**src/rtl/rcn_pkg.sv**
```systemverilog
// rcn_pkg
// Shared definitions for the rcn bus client front end: field widths of the
// master interface and the request bundle that travels through the request
// FIFO.
package rcn_pkg;

   localparam int RCN_ADDR_W = 22;
   localparam int RCN_DATA_W = 32;
   localparam int RCN_MASK_W = 4;
   localparam int RCN_SEQ_W  = 2;

   // Number of distinct sequence tags, and therefore reorder-buffer slots.
   localparam int RCN_NUM_TAGS = 1 << RCN_SEQ_W;

   // One queued client request: {wr, mask, addr, wdata} = 59 bits.
   typedef struct packed {
      logic                  wr;
      logic [RCN_MASK_W-1:0] mask;
      logic [RCN_ADDR_W-1:0] addr;
      logic [RCN_DATA_W-1:0] wdata;
   } rcn_req_t;

   localparam int RCN_REQ_W = $bits(rcn_req_t);

endpackage

```
**src/rtl/rcn_sync_fifo.sv**
```systemverilog
// rcn_sync_fifo
// Generic single-clock FIFO with registered full/empty flags and a
// show-ahead head (pop_data is valid whenever empty=0).
//
// Ports:
//   clk, rst          clock, asynchronous active-high reset
//   push, push_data   write request and data
//   pop               remove the head entry (ignored when empty)
//   pop_data          current head entry
//   full, empty       occupancy flags, derived only from registered pointers
module rcn_sync_fifo #(
   parameter int WIDTH = 8,
   parameter int DEPTH = 4   // power of two, >= 2
) (
   input  logic             clk,
   input  logic             rst,
   input  logic             push,
   input  logic [WIDTH-1:0] push_data,
   input  logic             pop,
   output logic [WIDTH-1:0] pop_data,
   output logic             full,
   output logic             empty
);

   localparam int AW = $clog2(DEPTH);

   // Pointers carry one extra wrap bit so full and empty are distinguishable.
   logic [AW:0]      wr_ptr;
   logic [AW:0]      rd_ptr;
   logic [WIDTH-1:0] mem [DEPTH];

   logic do_push;
   logic do_pop;

   assign empty    = (wr_ptr == rd_ptr);
   assign full     = (wr_ptr[AW] != rd_ptr[AW]) && (wr_ptr[AW-1:0] == rd_ptr[AW-1:0]);
   assign do_pop   = pop && !empty;
   // A push while full is legal only when the head leaves in the same cycle.
   assign do_push  = push && (!full || do_pop);
   assign pop_data = mem[rd_ptr[AW-1:0]];

   // NOTE: storage has no reset; the pointers alone define which entries are
   // valid, so clearing the array would only add reset fan-out.
   always_ff @(posedge clk) begin
      if (do_push) begin
         mem[wr_ptr[AW-1:0]] <= push_data;
      end
   end

   always_ff @(posedge clk or posedge rst) begin
      if (rst) begin
         wr_ptr <= '0;
         rd_ptr <= '0;
      end else begin
         if (do_push) wr_ptr <= wr_ptr + 1'b1;
         if (do_pop)  rd_ptr <= rd_ptr + 1'b1;
      end
   end

endmodule

```
**src/rtl/rcn_master_queue.sv**
```systemverilog
// rcn_master_queue
// Client-side front end for the rcn bus master. Requests are buffered in a
// FIFO and presented to the master with a 2-bit sequence tag; responses come
// back in any order, are parked in a 4-slot reorder buffer indexed by tag,
// and are handed to the client strictly in issue order.
//
// Ports:
//   clk, rst                          clock, asynchronous active-high reset
//   req_valid/req_ready               client request handshake
//   req_wr/mask/addr/wdata            client request fields
//   cs, seq, wr, mask, addr, wdata    request presented to the master
//   busy                              master stalls the presented request
//   rdone, wdone, rsp_seq, rsp_data   responses from the master
//   cpl_valid/cpl_ready               in-order completion handshake
//   cpl_wr, cpl_data                  completion kind and read data (0 for writes)
//   outstanding                       issued but not yet retired transactions
//   err_stray                         sticky: response for a non-pending tag
module rcn_master_queue
   import rcn_pkg::*;
#(
   parameter int DEPTH   = 4,  // request FIFO entries, power of two >= 2
   parameter int MAX_OUT = 4   // outstanding transaction limit, 1..4
) (
   input  logic                  clk,
   input  logic                  rst,
   input  logic                  req_valid,
   output logic                  req_ready,
   input  logic                  req_wr,
   input  logic [RCN_MASK_W-1:0] req_mask,
   input  logic [RCN_ADDR_W-1:0] req_addr,
   input  logic [RCN_DATA_W-1:0] req_wdata,
   output logic                  cs,
   output logic [RCN_SEQ_W-1:0]  seq,
   input  logic                  busy,
   output logic                  wr,
   output logic [RCN_MASK_W-1:0] mask,
   output logic [RCN_ADDR_W-1:0] addr,
   output logic [RCN_DATA_W-1:0] wdata,
   input  logic                  rdone,
   input  logic                  wdone,
   input  logic [RCN_SEQ_W-1:0]  rsp_seq,
   input  logic [RCN_DATA_W-1:0] rsp_data,
   output logic                  cpl_valid,
   input  logic                  cpl_ready,
   output logic                  cpl_wr,
   output logic [RCN_DATA_W-1:0] cpl_data,
   output logic [2:0]            outstanding,
   output logic                  err_stray
);

   // ---------------------------------------------------------------- FIFO
   rcn_req_t push_req;
   rcn_req_t head;
   logic     fifo_full;
   logic     fifo_empty;
   logic     xfer;

   assign push_req = '{wr: req_wr, mask: req_mask, addr: req_addr, wdata: req_wdata};

   // Ready comes from registered state only; no ready-through when full.
   assign req_ready = !fifo_full;

   rcn_sync_fifo #(
      .WIDTH (RCN_REQ_W),
      .DEPTH (DEPTH)
   ) u_fifo (
      .clk       (clk),
      .rst       (rst),
      .push      (req_valid && req_ready),
      .push_data (push_req),
      .pop       (xfer),
      .pop_data  (head),
      .full      (fifo_full),
      .empty     (fifo_empty)
   );

   // ----------------------------------------------------------- ROB state
   logic [RCN_NUM_TAGS-1:0] slot_pending;
   logic [RCN_NUM_TAGS-1:0] slot_done;
   logic [RCN_NUM_TAGS-1:0] slot_wr;
   logic [RCN_DATA_W-1:0]   slot_data [RCN_NUM_TAGS];
   logic [RCN_SEQ_W-1:0]    issue_seq;
   logic [RCN_SEQ_W-1:0]    ret_seq;
   logic [2:0]              outstanding_q;
   logic                    err_q;

   // ---------------------------------------------------------------- issue
   // The pending check keeps a tag from being reused before it retires; a
   // slot freed this cycle only becomes issuable next cycle because
   // slot_pending is registered.
   assign cs    = !fifo_empty && (outstanding_q < 3'(MAX_OUT)) && !slot_pending[issue_seq];
   assign xfer  = cs && !busy;
   assign seq   = issue_seq;
   assign wr    = head.wr;
   assign mask  = head.mask;
   assign addr  = head.addr;
   assign wdata = head.wdata;

   // ------------------------------------------------------------- response
   // A response that hits the slot being retired is impossible for a legal
   // master (that slot is already done), so response and retire never
   // collide on the same slot. Simultaneous rdone+wdone is handled as a
   // read but still flagged.
   logic rsp_valid;
   logic rsp_ok;
   logic rsp_bad;

   assign rsp_valid = rdone || wdone;
   assign rsp_ok    = rsp_valid && slot_pending[rsp_seq] && !slot_done[rsp_seq];
   assign rsp_bad   = rsp_valid && (!rsp_ok || (rdone && wdone));

   // --------------------------------------------------------------- retire
   logic retire;

   assign cpl_valid = slot_done[ret_seq];
   assign cpl_wr    = cpl_valid && slot_wr[ret_seq];
   // Gate the data so stale slot contents never leak onto an idle bus.
   assign cpl_data  = cpl_valid ? slot_data[ret_seq] : '0;
   assign retire    = cpl_valid && cpl_ready;

   assign outstanding = outstanding_q;
   assign err_stray   = err_q;

   always_ff @(posedge clk or posedge rst) begin
      if (rst) begin
         slot_pending  <= '0;
         slot_done     <= '0;
         slot_wr       <= '0;
         issue_seq     <= '0;
         ret_seq       <= '0;
         outstanding_q <= '0;
         err_q         <= 1'b0;
      end else begin
         if (retire) begin
            slot_pending[ret_seq] <= 1'b0;
            slot_done[ret_seq]    <= 1'b0;
            ret_seq               <= ret_seq + 1'b1;
         end
         if (xfer) begin
            slot_pending[issue_seq] <= 1'b1;
            slot_wr[issue_seq]      <= head.wr;
            issue_seq               <= issue_seq + 1'b1;
         end
         if (rsp_ok) begin
            slot_done[rsp_seq] <= 1'b1;
         end
         if (rsp_bad) begin
            err_q <= 1'b1;
         end
         case ({xfer, retire})
            2'b10:   outstanding_q <= outstanding_q + 3'd1;
            2'b01:   outstanding_q <= outstanding_q - 3'd1;
            default: outstanding_q <= outstanding_q;
         endcase
      end
   end

   // Read data is only observed while the slot is done, so it needs no reset.
   always_ff @(posedge clk) begin
      if (rsp_ok) begin
         slot_data[rsp_seq] <= rdone ? rsp_data : '0;
      end
   end

endmodule

```
**config.mk**
```make
export PLATFORM = ihp-sg13g2
export DESIGN_NAME = rcn_master_queue
export DESIGN_NICKNAME = d
export VERILOG_FILES = /design/src/rtl/rcn_pkg.sv /design/src/rtl/rcn_sync_fifo.sv /design/src/rtl/rcn_master_queue.sv
export SDC_FILE = /design/constraint.sdc
export NUM_CORES = 1
export LEC_CHECK = 0
export ABC_AREA = 1
export BUFFER_PORTS_ARGS = -buffer_cell sg13g2_buf_1
export CORE_MARGIN = 25
export CORE_UTILIZATION = 58
export CTS_CLUSTER_DIAMETER = 60
export DETAILED_ROUTE_END_ITERATION = 16
export PLACE_DENSITY = 0.82
export SYNTH_ARGS = -nofsm -noshare
export SYNTH_HDL_FRONTEND = slang
export SYNTH_SLANG_ARGS = --single-unit
```
**constraint.sdc**
```tcl
create_clock -name clk -period 1.92 [get_ports clk]
set_input_delay 0.576 -clock clk [delete_from_list [all_inputs] [get_ports clk]]
set_output_delay 0.576 -clock clk [all_outputs]
set_load 0.01 [all_outputs]
```
=== Word level (Yosys, flattened, before mapping) ===
Memories as Yosys holds them, arrays and structs flattened.
Cells that the tools add are included.

* Multiplexer cells: 28
* Magnitude comparators: 7
* Eq/ne operators: 5
* $add $sub $neg: 6
* Reductions and logical operators: 26
* Bitwise gates (word level): 5

{| class="wikitable"
|+ Operator list
! kind !! number
|-
| $mux 32 || 2
|-
| $logic_and 1x1->1 || 16
|-
| $mux 4 || 4
|-
| $mux 1 || 12
|-
| $bmux 1 s2 || 5
|-
| $add 3x1->3 const B || 3
|-
| $lt 2x3->1 const B || 3
|-
| $and 4x4->4 || 2
|-
| $or 4x4->4 || 2
|-
| $demux 1 s2 || 3
|-
| $ge 2x1->1 const B || 3
|-
| $logic_not 1->1 || 6
|-
| $pmux 3 s2 || 1
|-
| $add 2x1->2 const B || 2
|-
| $bwmux 4 || 1
|-
| $not 4->4 || 1
|-
| $eq 3x3->1 || 1
|-
| $logic_or 1x1->1 || 3
|-
| $lt 3x3->1 const B || 1
|-
| $sub 3x1->3 const B || 1
|-
| $eq 2x1->1 const B || 1
|-
| $eq 2x2->1 || 1
|-
| $eq 2x2->1 const B || 1
|-
| $reduce_bool 2->1 || 1
|-
| $ne 1x1->1 || 1
|}

* Memory bits (writable): 364
* Flip-flop bits (word level): 26
* Memories kept: 2
* Output and inout bits: 101
* Logic and storage cells: 88
* Input port bits: 100

{| class="wikitable"
|+ Memory list
! memory !! words !! width !! read ports !! clocked after Yosys merged registers in !! wr ports !! line !! text
|-
| u_fifo.mem || 4 || 59 || 1 || 0 || 1 || rcn_sync_fifo.sv:30 || <nowiki>logic [WIDTH-1:0] mem [DEPTH];</nowiki>
|-
| slot_data || 4 || 32 || 1 || 0 || 1 || rcn_master_queue.sv:81 || <nowiki>logic [RCN_DATA_W-1:0] slot_data [RCN_NUM_TAGS];</nowiki>
|}

=== Logic depth before layout (Yosys ltp) ===
Gate-level depths: netlist (run 1).

* Depth after elaboration: 10
* Mapped depth: 14
* Mapped depth without buffers: 12

=== Modules after synthesis ===
Synthesis (run 1) repeated with hierarchy kept, for this count alone.

* Cell total of the unflattened synthesis: 2088
* Area, all modules: 34991.3 µm²

{| class="wikitable"
|+ Modules (own cells, without submodules)
! module !! area an instance (µm²) !! cells an instance !! times used
|-
| rcn_sync_fifo || 22487.3 || 1370 || 1
|-
| rcn_master_queue || 12504.1 || 718 || 1
|}

=== Worst setup path before layout (run 1) ===
OpenSTA, ideal clock, no wires.

* Kind: in2reg
* Start point: input rsp_seq[1]
* End point: memory slot_data[0][18]
* Stages on the path: 11
* Required time: 1790 ps
* Buffers on the path: 4
* Arrival time: 1400 ps
* Path slack: 390 ps
* Cell sequence: buf_4 > nor2b_2 > nand2_1 > nand2_1 > nor4_2 > and2_1 > buf_8 > nand2_2 > buf_4 > buf_4 > o21ai_1

* Longest elaborated chain between the ends: 6

{| class="wikitable"
|+ Ends and longest elaborated chain
! element !! line !! text
|-
| start, declared || rcn_master_queue.sv:41 || <nowiki>input logic [RCN_SEQ_W-1:0] rsp_seq,</nowiki>
|-
| $bmux 1 s2 || rcn_master_queue.sv:109 || <nowiki>assign rsp_ok = rsp_valid && slot_pending[rsp_seq] && !slot_done[rsp_seq];</nowiki>
|-
| $mux 1 (not written as such) || rcn_master_queue.sv:109 ||
|-
| $logic_and 1x1->1 / $logic_not 1->1 (equally long branches) || rcn_master_queue.sv:109 ||
|-
| $logic_and 1x1->1 || rcn_master_queue.sv:109 ||
|-
| $mux 1 || rcn_master_queue.sv:160 || <nowiki>if (rsp_ok) begin</nowiki>
|-
| $mux 1 || rcn_master_queue.sv:161 || <nowiki>slot_data[rsp_seq] <= rdone ? rsp_data : '0;</nowiki>
|-
| end, declared || rcn_master_queue.sv:81 ||
|}

Several ways; a longest one is shown, not always the timed one. The select of a mux whose other input is x is not followed.

=== Final worst setup path (run 1) ===
* Start point: register u_fifo.rd_ptr[1]
* End point: output wdata[19]

* Longest elaborated chain between the ends: 1

{| class="wikitable"
|+ Ends and longest elaborated chain
! element !! line !! text
|-
| start, declared || rcn_sync_fifo.sv:29 || <nowiki>logic [AW:0] rd_ptr;</nowiki>
|-
| start signal, assigned || rcn_sync_fifo.sv:56 || <nowiki>if (do_pop) rd_ptr <= rd_ptr + 1'b1;</nowiki>
|-
| $mem_v2 4x59 || -- ||
|-
| end, declared || rcn_master_queue.sv:38 || <nowiki>output logic [RCN_DATA_W-1:0] wdata,</nowiki>
|}

Every way passes these cells.

==> results.py, run 1 <==
metrics = {
    "worst_setup_path": {
        "endpoint_kind": "output port",
        "crit_chain": "nand2_2 > buf_2 > inv_4 > buf_16 > buf_16 > buf_16 > a22oi_1 > o21ai_1 > buf_2",
        "reg2regPathDepth": 21,
        "crit_fanout": 8,
        "rr_endpoint": "u_fifo.rd_ptr[2]",
        "crit_required_ns": 1.34,
        "crit_start": "u_fifo.rd_ptr[1]",
        "ff2ff_setup_slack_ns": 0.12,
        "rr_startpoint": "u_fifo.rd_ptr[1]",
        "cp-start-kind": "flop",
        "slowest_delay_ns": 0.20,
        "crit_end": "wdata[19]",
        "crit_type": "reg -> out",
        "critical_path.most_common_cell": "buf_16",
        "cpMaxStageDelayCell": "dfrbpq_2",
        "crit_arrival_ns": 1.35,
    },
    "floorplan": {
        "io_pins": 201,
        "nWellTaps": 0,
        "core_region_area_mm2": 0.0551,
        "die_w_um": 286,
        "fp.dieH_um": 286,
        "rows": 62,
        "start_util": 0.586,
        "die_area_mm2": 0.0818,
    },
    "timing": {
        "worstMarginPinSlew_ns": 0.303,
        "fin_crit_sh": 1.00,
        "skew_ns": 0.00963,
        "fin_crit_ns": 1.93,
        "drv_slew": 0,
        "finalHoldViolCount": 0,
        "fin_ws_ns": -0.00553,
        "drv_fanout": 0,
        "fmax_ghz": 0.519,
        "rsz0062_at_grt": "yes",
        "setup_viol": 1,
        "max_slew_margin": 0.879,
    },
    "job": {
        "max_cap_violations": 0,
    },
    "pwr": {
        "vdd_drop_max_v": 0.0189,
        "power_density_mw_per_mm2": 855,
        "p_leak_nw": 1220,
    },
    "drt": {
        "wl_per_cell_um": 26.0,
        "dr_total_vias": 15300,
        "viasPerCell": 5.88,
        "wirelength_um": 67700,
        "wl_metal2_um": 36000,
        "firstDrtPassIters": 5,
        "drc": 0,
        "drtAntennaViolNets": 0,
        "metal3RoutedLength_um": 28200,
        "wl_metal4_um": 3440,
        "drt_iter0_markers": 1031,
    },
    "synth": {
        "netlist_area_mm2": 0.0323,
        "synth_comb_area_leader": "compound AO/OA/AOI/OAI gates",
        "yosys.area_share.simple": 0.125,
        "ys_seq_elements": 390,
        "synth_top_area_share": 0.591,
        "synth_top_area_cell": "dfrbpq_1",
        "synthXorXnorAreaFrac": 0.00494,
        "syn_avg_cell_area_um2": 17.6,
        "ys_types": 27,
        "synth-compound-area-share": 0.193,
        "synthMuxAreaShare": 0,
        "synth_area_leaders": "dfrbpq_1 59%, o21ai_1 14%, nand2_1 9.5%",
        "yosysWarningCount": 1,
        "syn_inst": 1839,
        "yosysSeqAreaShare": 0.591,
    },
    "worst_hold_path": {
        "min_path_type": "reg -> reg",
    },
    "cells_and_area": {
        "area_growth_pct": 25.4,
        "nNetsFinal": 2694,
        "n_antenna_cell": 0,
        "drive_gt1_frac": 0.124,
        "postLayoutCellArea_mm2": 0.0405,
    },
    "clock_tree": {
        "hold_buffers": 0,
        "cts_tree": "done",
        "h-tree-depth": 3,
        "cts_buffers": 59,
        "root_buffer": "buf_8",
        "clock_sinks": 390,
        "clk_latency_ns": 0.34,
        "clock_path_buffers": 3,
        "clkTransAtPathRegs_ns": 0.03,
    },
    "global_route": {
        "grt_pass1_wl_um": 102000,
        "grt_max_degree": 9,
        "antenna_found_initial": 0,
        "grt.total_usage": 0.103,
        "grt_pass1_vias": 15000,
        "gr-total-overflow": 0,
    },
    "placement": {
        "dp_slack_ns": -0.00950,
        "dpl_cell_area_mm2": 0.0362,
        "port_buffers": 200,
        "dp_hpwl_um": 49900,
        "gp_congestion": 0.530,
    },
    "run_status": {
        "status": "finished with violations",
        "failed_checks": "setup timing",
    },
}
-- sequential cells by signal, indices dropped and copies added, names as in the netlist --
register and cells:
u_fifo.mem 236, slot_data 128, slot_done 4, slot_pending 4, slot_wr 4, outstanding 3
u_fifo.rd_ptr 3, u_fifo.wr_ptr 3, ret_seq 2, seq 2, err_stray 1
-- logic make-up after synthesis --
kind of cell | Yosys count
AO/OA/AOI/OAI | 662
other | 1
AND/OR/NAND/NOR | 540
flip-flops | 390
XOR/XNOR | 11
buffers and inverters | 235
-- power breakdown --
part / total, mW / switching (mW) / internal [mW]
clock network: 6.98 / 2.38 / 4.60
logic: 10.2 / 5.82 / 4.36
registers: 17.5 / 1.37 / 16.1
total: 34.7 / 9.58 / 25.1
-- worst max-delay path: cells and delay by family (launching register included) --
family / cells / cell delay, ns
buf+inv: 6 / 0.48
simple gates: 1 / 0.05
flops: 1 / 0.20
compound gates: 2 / 0.28
-- repair_timing --
action                                  CTS  global route
setup buffers                            26            18
pin swaps                                 7            21
endpoints found under the setup margin   91            94
resized for setup                        84           181
-- layout make-up --
cell class,instances,area [µm²]
tie,364,2640
clock inverter,5,30.8
fill,2334,14600
inverter,93,562
multi-input combinational,1213,10600
clock buffer,66,2780
sequential,390,19100
timing repair buffer,473,4760
-- through the flow --
stage	util	cells	hold slack (ns)	power, mW	TNS (ns)
floorplan	-	2202	0.264	22.8	0
global placement	0.656	2491	0.277	25.2	0
detailed placement	0.656	2493	0.280	25.7	-0.0272
CTS	0.716	2590	0.287	33.2	-0.0102
global route	0.735	2604	0.300	36.2	-1.34
finish	0.735	2604	0.288	34.7	-0.00553
-- routing by layer --
layer,vias to the layer above,global-route usage,share of wire
Metal4,2,0.00210,0.051
Metal2,7048,0.264,0.53
Metal5,-,0,0.000074
Metal1,7709,-,-
Metal3,551,0.157,0.42
-- synthesized netlist by cell type (all sizes together) --
cell type and count:
inv 93, or2 1, nor2 78, nor3 6
nand2b 1, a22oi 127, and2 1, nor4 1
xor2 1, o21ai 496, nor2b 7, nand2 431
dfrbpq 390, nand3 14, tiehi 1, xnor2 10
buf 142, a21oi 39
-- cells in the final DEF (no fill, tap or decap), types with 3 or more instances in the layout --
cell type  Yosys  routed
inv_4          3       7
a21oi_1       39       8
nand3_1       14      14
xnor2_1       10      10
inv_2          1       5
a22oi_1      127     127
dfrbpq_2       0       4
buf_16         8      67
nor2_2         0       7
inv_1         89      85
nor2_1        78      71
nor2b_2        2       4
nor2b_1        5       3
a21oi_2        0      31
nand2_2        7      12
nand2_1      424     419
buf_8         37      41
dfrbpq_1     390     386
nor3_1         5       5
o21ai_1      496     496
buf_1         45     288
buf_2         12     116
tiehi          1     364
buf_4         40      27
-- how the worst min path moves through the flow --
stage | startpoint | end | slack [ns] | depth (start not counted)
after floorplan | u_fifo.rd_ptr[2] | u_fifo.rd_ptr[2] | 0.26 | 1
after global placement | u_fifo.rd_ptr[2] | u_fifo.rd_ptr[2] | 0.28 | 1
after detailed placement | u_fifo.rd_ptr[2] | u_fifo.rd_ptr[2] | 0.28 | 1
after CTS | u_fifo.rd_ptr[2] | u_fifo.rd_ptr[2] | 0.29 | 1
after global routing | u_fifo.mem[3][36] | u_fifo.mem[3][36] | 0.30 | 2
final | u_fifo.mem[1][41] | u_fifo.mem[1][41] | 0.29 | 2
No activity file was read; power rests on OpenSTA's default activity.
==> run 2, diff against run 1 <==
--- a/config.mk
+++ b/config.mk
@@ -12,6 +12,7 @@
 export CTS_CLUSTER_DIAMETER = 60
 export DETAILED_ROUTE_END_ITERATION = 16
 export PLACE_DENSITY = 0.82
+export REMOVE_ABC_BUFFERS = 1
 export SYNTH_ARGS = -nofsm -noshare
 export SYNTH_HDL_FRONTEND = slang
 export SYNTH_SLANG_ARGS = --single-unit
==> results.py, run 2 (synthesis results as in run 1) <==
metrics = {
    "run_status": {
        "status": "complete, no violations",
    },
    "clock_tree": {
        "clkTransAtPathRegs_ns": 0.03,
        "h-tree-depth": 3,
        "clk_latency_ns": 0.33,
        "hold_buffers": 0,
        "root_buffer": "buf_8",
        "clock_path_buffers": 3,
        "cts_tree": "done",
        "clock_sinks": 390,
        "cts_buffers": 60,
    },
    "worst_setup_path": {
        "crit_arrival_ns": 1.32,
        "crit_family": "buffers and inverters",
        "endpoint_kind": "output port",
        "critical_path.most_common_cell": "buf_8",
        "crit_fanout": 6,
        "cp-start-kind": "flop",
        "cpMaxStageDelayCell": "dfrbpq_2",
        "cp_num_buf_inv": 5,
        "slowest_delay_ns": 0.20,
        "reg2regPathDepth": 10,
        "worst-path-stages": 10,
        "crit_required_ns": 1.34,
        "crit_type": "reg -> out",
        "crit_chain": "inv_2 > nand2_2 > nor2_2 > nor2_1 > nor2b_2 > buf_8 > buf_8 > buf_8 > a21oi_2 > buf_2",
    },
    "floorplan": {
        "die_w_um": 286,
        "fp.dieH_um": 286,
        "start_util": 0.586,
        "core_region_area_mm2": 0.0551,
        "nWellTaps": 0,
        "rows": 62,
        "die_area_mm2": 0.0818,
        "io_pins": 201,
    },
    "global_route": {
        "grt_pass1_vias": 15000,
        "grt_max_degree": 9,
        "grt.total_usage": 0.104,
        "grt_pass1_wl_um": 102000,
        "antenna_found_initial": 0,
        "grt_use_metal4": 0.00226,
        "grtUsagemetal2": 0.260,
        "gr-usage-metal3": 0.162,
        "gr-total-overflow": 0,
        "busiest_layer": "Metal2",
    },
    "cells_and_area": {
        "fin_cells": 2587,
        "drive_gt1_frac": 0.121,
        "largest_reg_flops": 236,
        "most-common-layout-cells": "496 x o21ai_1, 419 x nand2_1, 386 x dfrbpq_1",
        "nNetsFinal": 2677,
        "n_antenna_cell": 0,
        "area_growth_pct": 25.3,
        "layout_commonest_cell": "o21ai_1",
    },
    "placement": {
        "placed_cells": 2494,
        "dp_slack_ns": -0.109,
        "dp_hpwl_um": 50800,
        "port_buffers": 200,
        "gp_congestion": 0.545,
    },
    "timing": {
        "rsz0062_at_grt": "yes",
        "worstMarginPinSlew_ns": 0.611,
        "finalHoldViolCount": 0,
        "max_slew_margin": 0.756,
        "tns_ns": 0,
        "fmax_ghz": 0.528,
        "setup_viol": 0,
        "skew_ns": 0.0127,
        "drv_fanout": 0,
        "fin_crit_sh": 0.987,
        "fin_crit_ns": 1.90,
        "fin_ws_ns": 0.0243,
        "drv_slew": 0,
    },
    "drt": {
        "dr_total_vias": 15100,
        "drt_iter0_markers": 946,
        "drtAntennaViolNets": 0,
        "wl_per_cell_um": 26.1,
        "drc": 0,
        "viasPerCell": 5.84,
        "wirelength_um": 67400,
        "firstDrtPassIters": 5,
    },
    "pwr": {
        "vdd_drop_max_v": 0.0229,
        "power_density_mw_per_mm2": 851,
        "p_leak_nw": 1230,
        "fin_total_pwr_mw": 34.4,
    },
    "worst_hold_path": {
        "hold_depth": 2,
        "min_path_type": "reg -> reg",
    },
    "job": {
        "max_cap_violations": 0,
    },
}
-- run 2: per-stage QoR --
stage	util	instance area, µm²	hold WS, ns
2_1_floorplan	-	32700	0.264
3_3_place_gp	0.662	36500	0.275
3_5_place_dp	0.662	36500	0.280
4_1_cts	0.721	39700	0.288
5_1_grt	0.734	40500	0.299
6_report	0.734	40500	0.288
-- run 2: where the power goes --
group,switching (mW),internal [mW]
registers,1.37,16.1
clock network,2.39,4.74
logic,5.64,4.14
total,9.41,25.0
-- run 2: final timing paths --
path / from / to / slack [ns]
min in group asynchronous: rst / slot_wr[2] / 0.59
worst max register to register: u_fifo.rd_ptr[0] / u_fifo.mem[2][17] / 0.14
max in group asynchronous: rst / u_fifo.rd_ptr[0] / 1.04
worst min register to register: u_fifo.mem[2][8] / u_fifo.mem[2][8] / 0.29
worst max-delay path: ret_seq[0] / cpl_data[25] / 0.02
worst min-delay path: u_fifo.mem[2][8] / u_fifo.mem[2][8] / 0.29
-- run 2: tightest hold or removal path, stage by stage, from the launching register on --
cell and delay (ns):
dfrbpq_1 0.18, nand2_1 0.04, o21ai_1 0.04
-- run 2: what timing repair did --
item	in CTS	in global routing
endpoints found under the setup margin	93	97
setup buffers	8	19
pin swaps	4	12
resized for setup	86	123
-- run 2: layer usage --
metal / share of wire / wire [µm] / vias up
Metal5: 0 / 0 / -
Metal4: 0.041 / 2760 / 0
Metal3: 0.43 / 28900 / 468
Metal2: 0.53 / 35700 / 6953
Metal1: - / - / 7684
-- run 2: layout make-up --
type / count / area (µm²)
multi-input cells: 1213 / 10600
clock inverters: 3 / 18.1
tie cells: 364 / 2640
fillers: 2308 / 14600
clock buffers: 69 / 2870
repair buffers: 455 / 4710
inverters: 93 / 550
flip-flops and latches: 390 / 19100
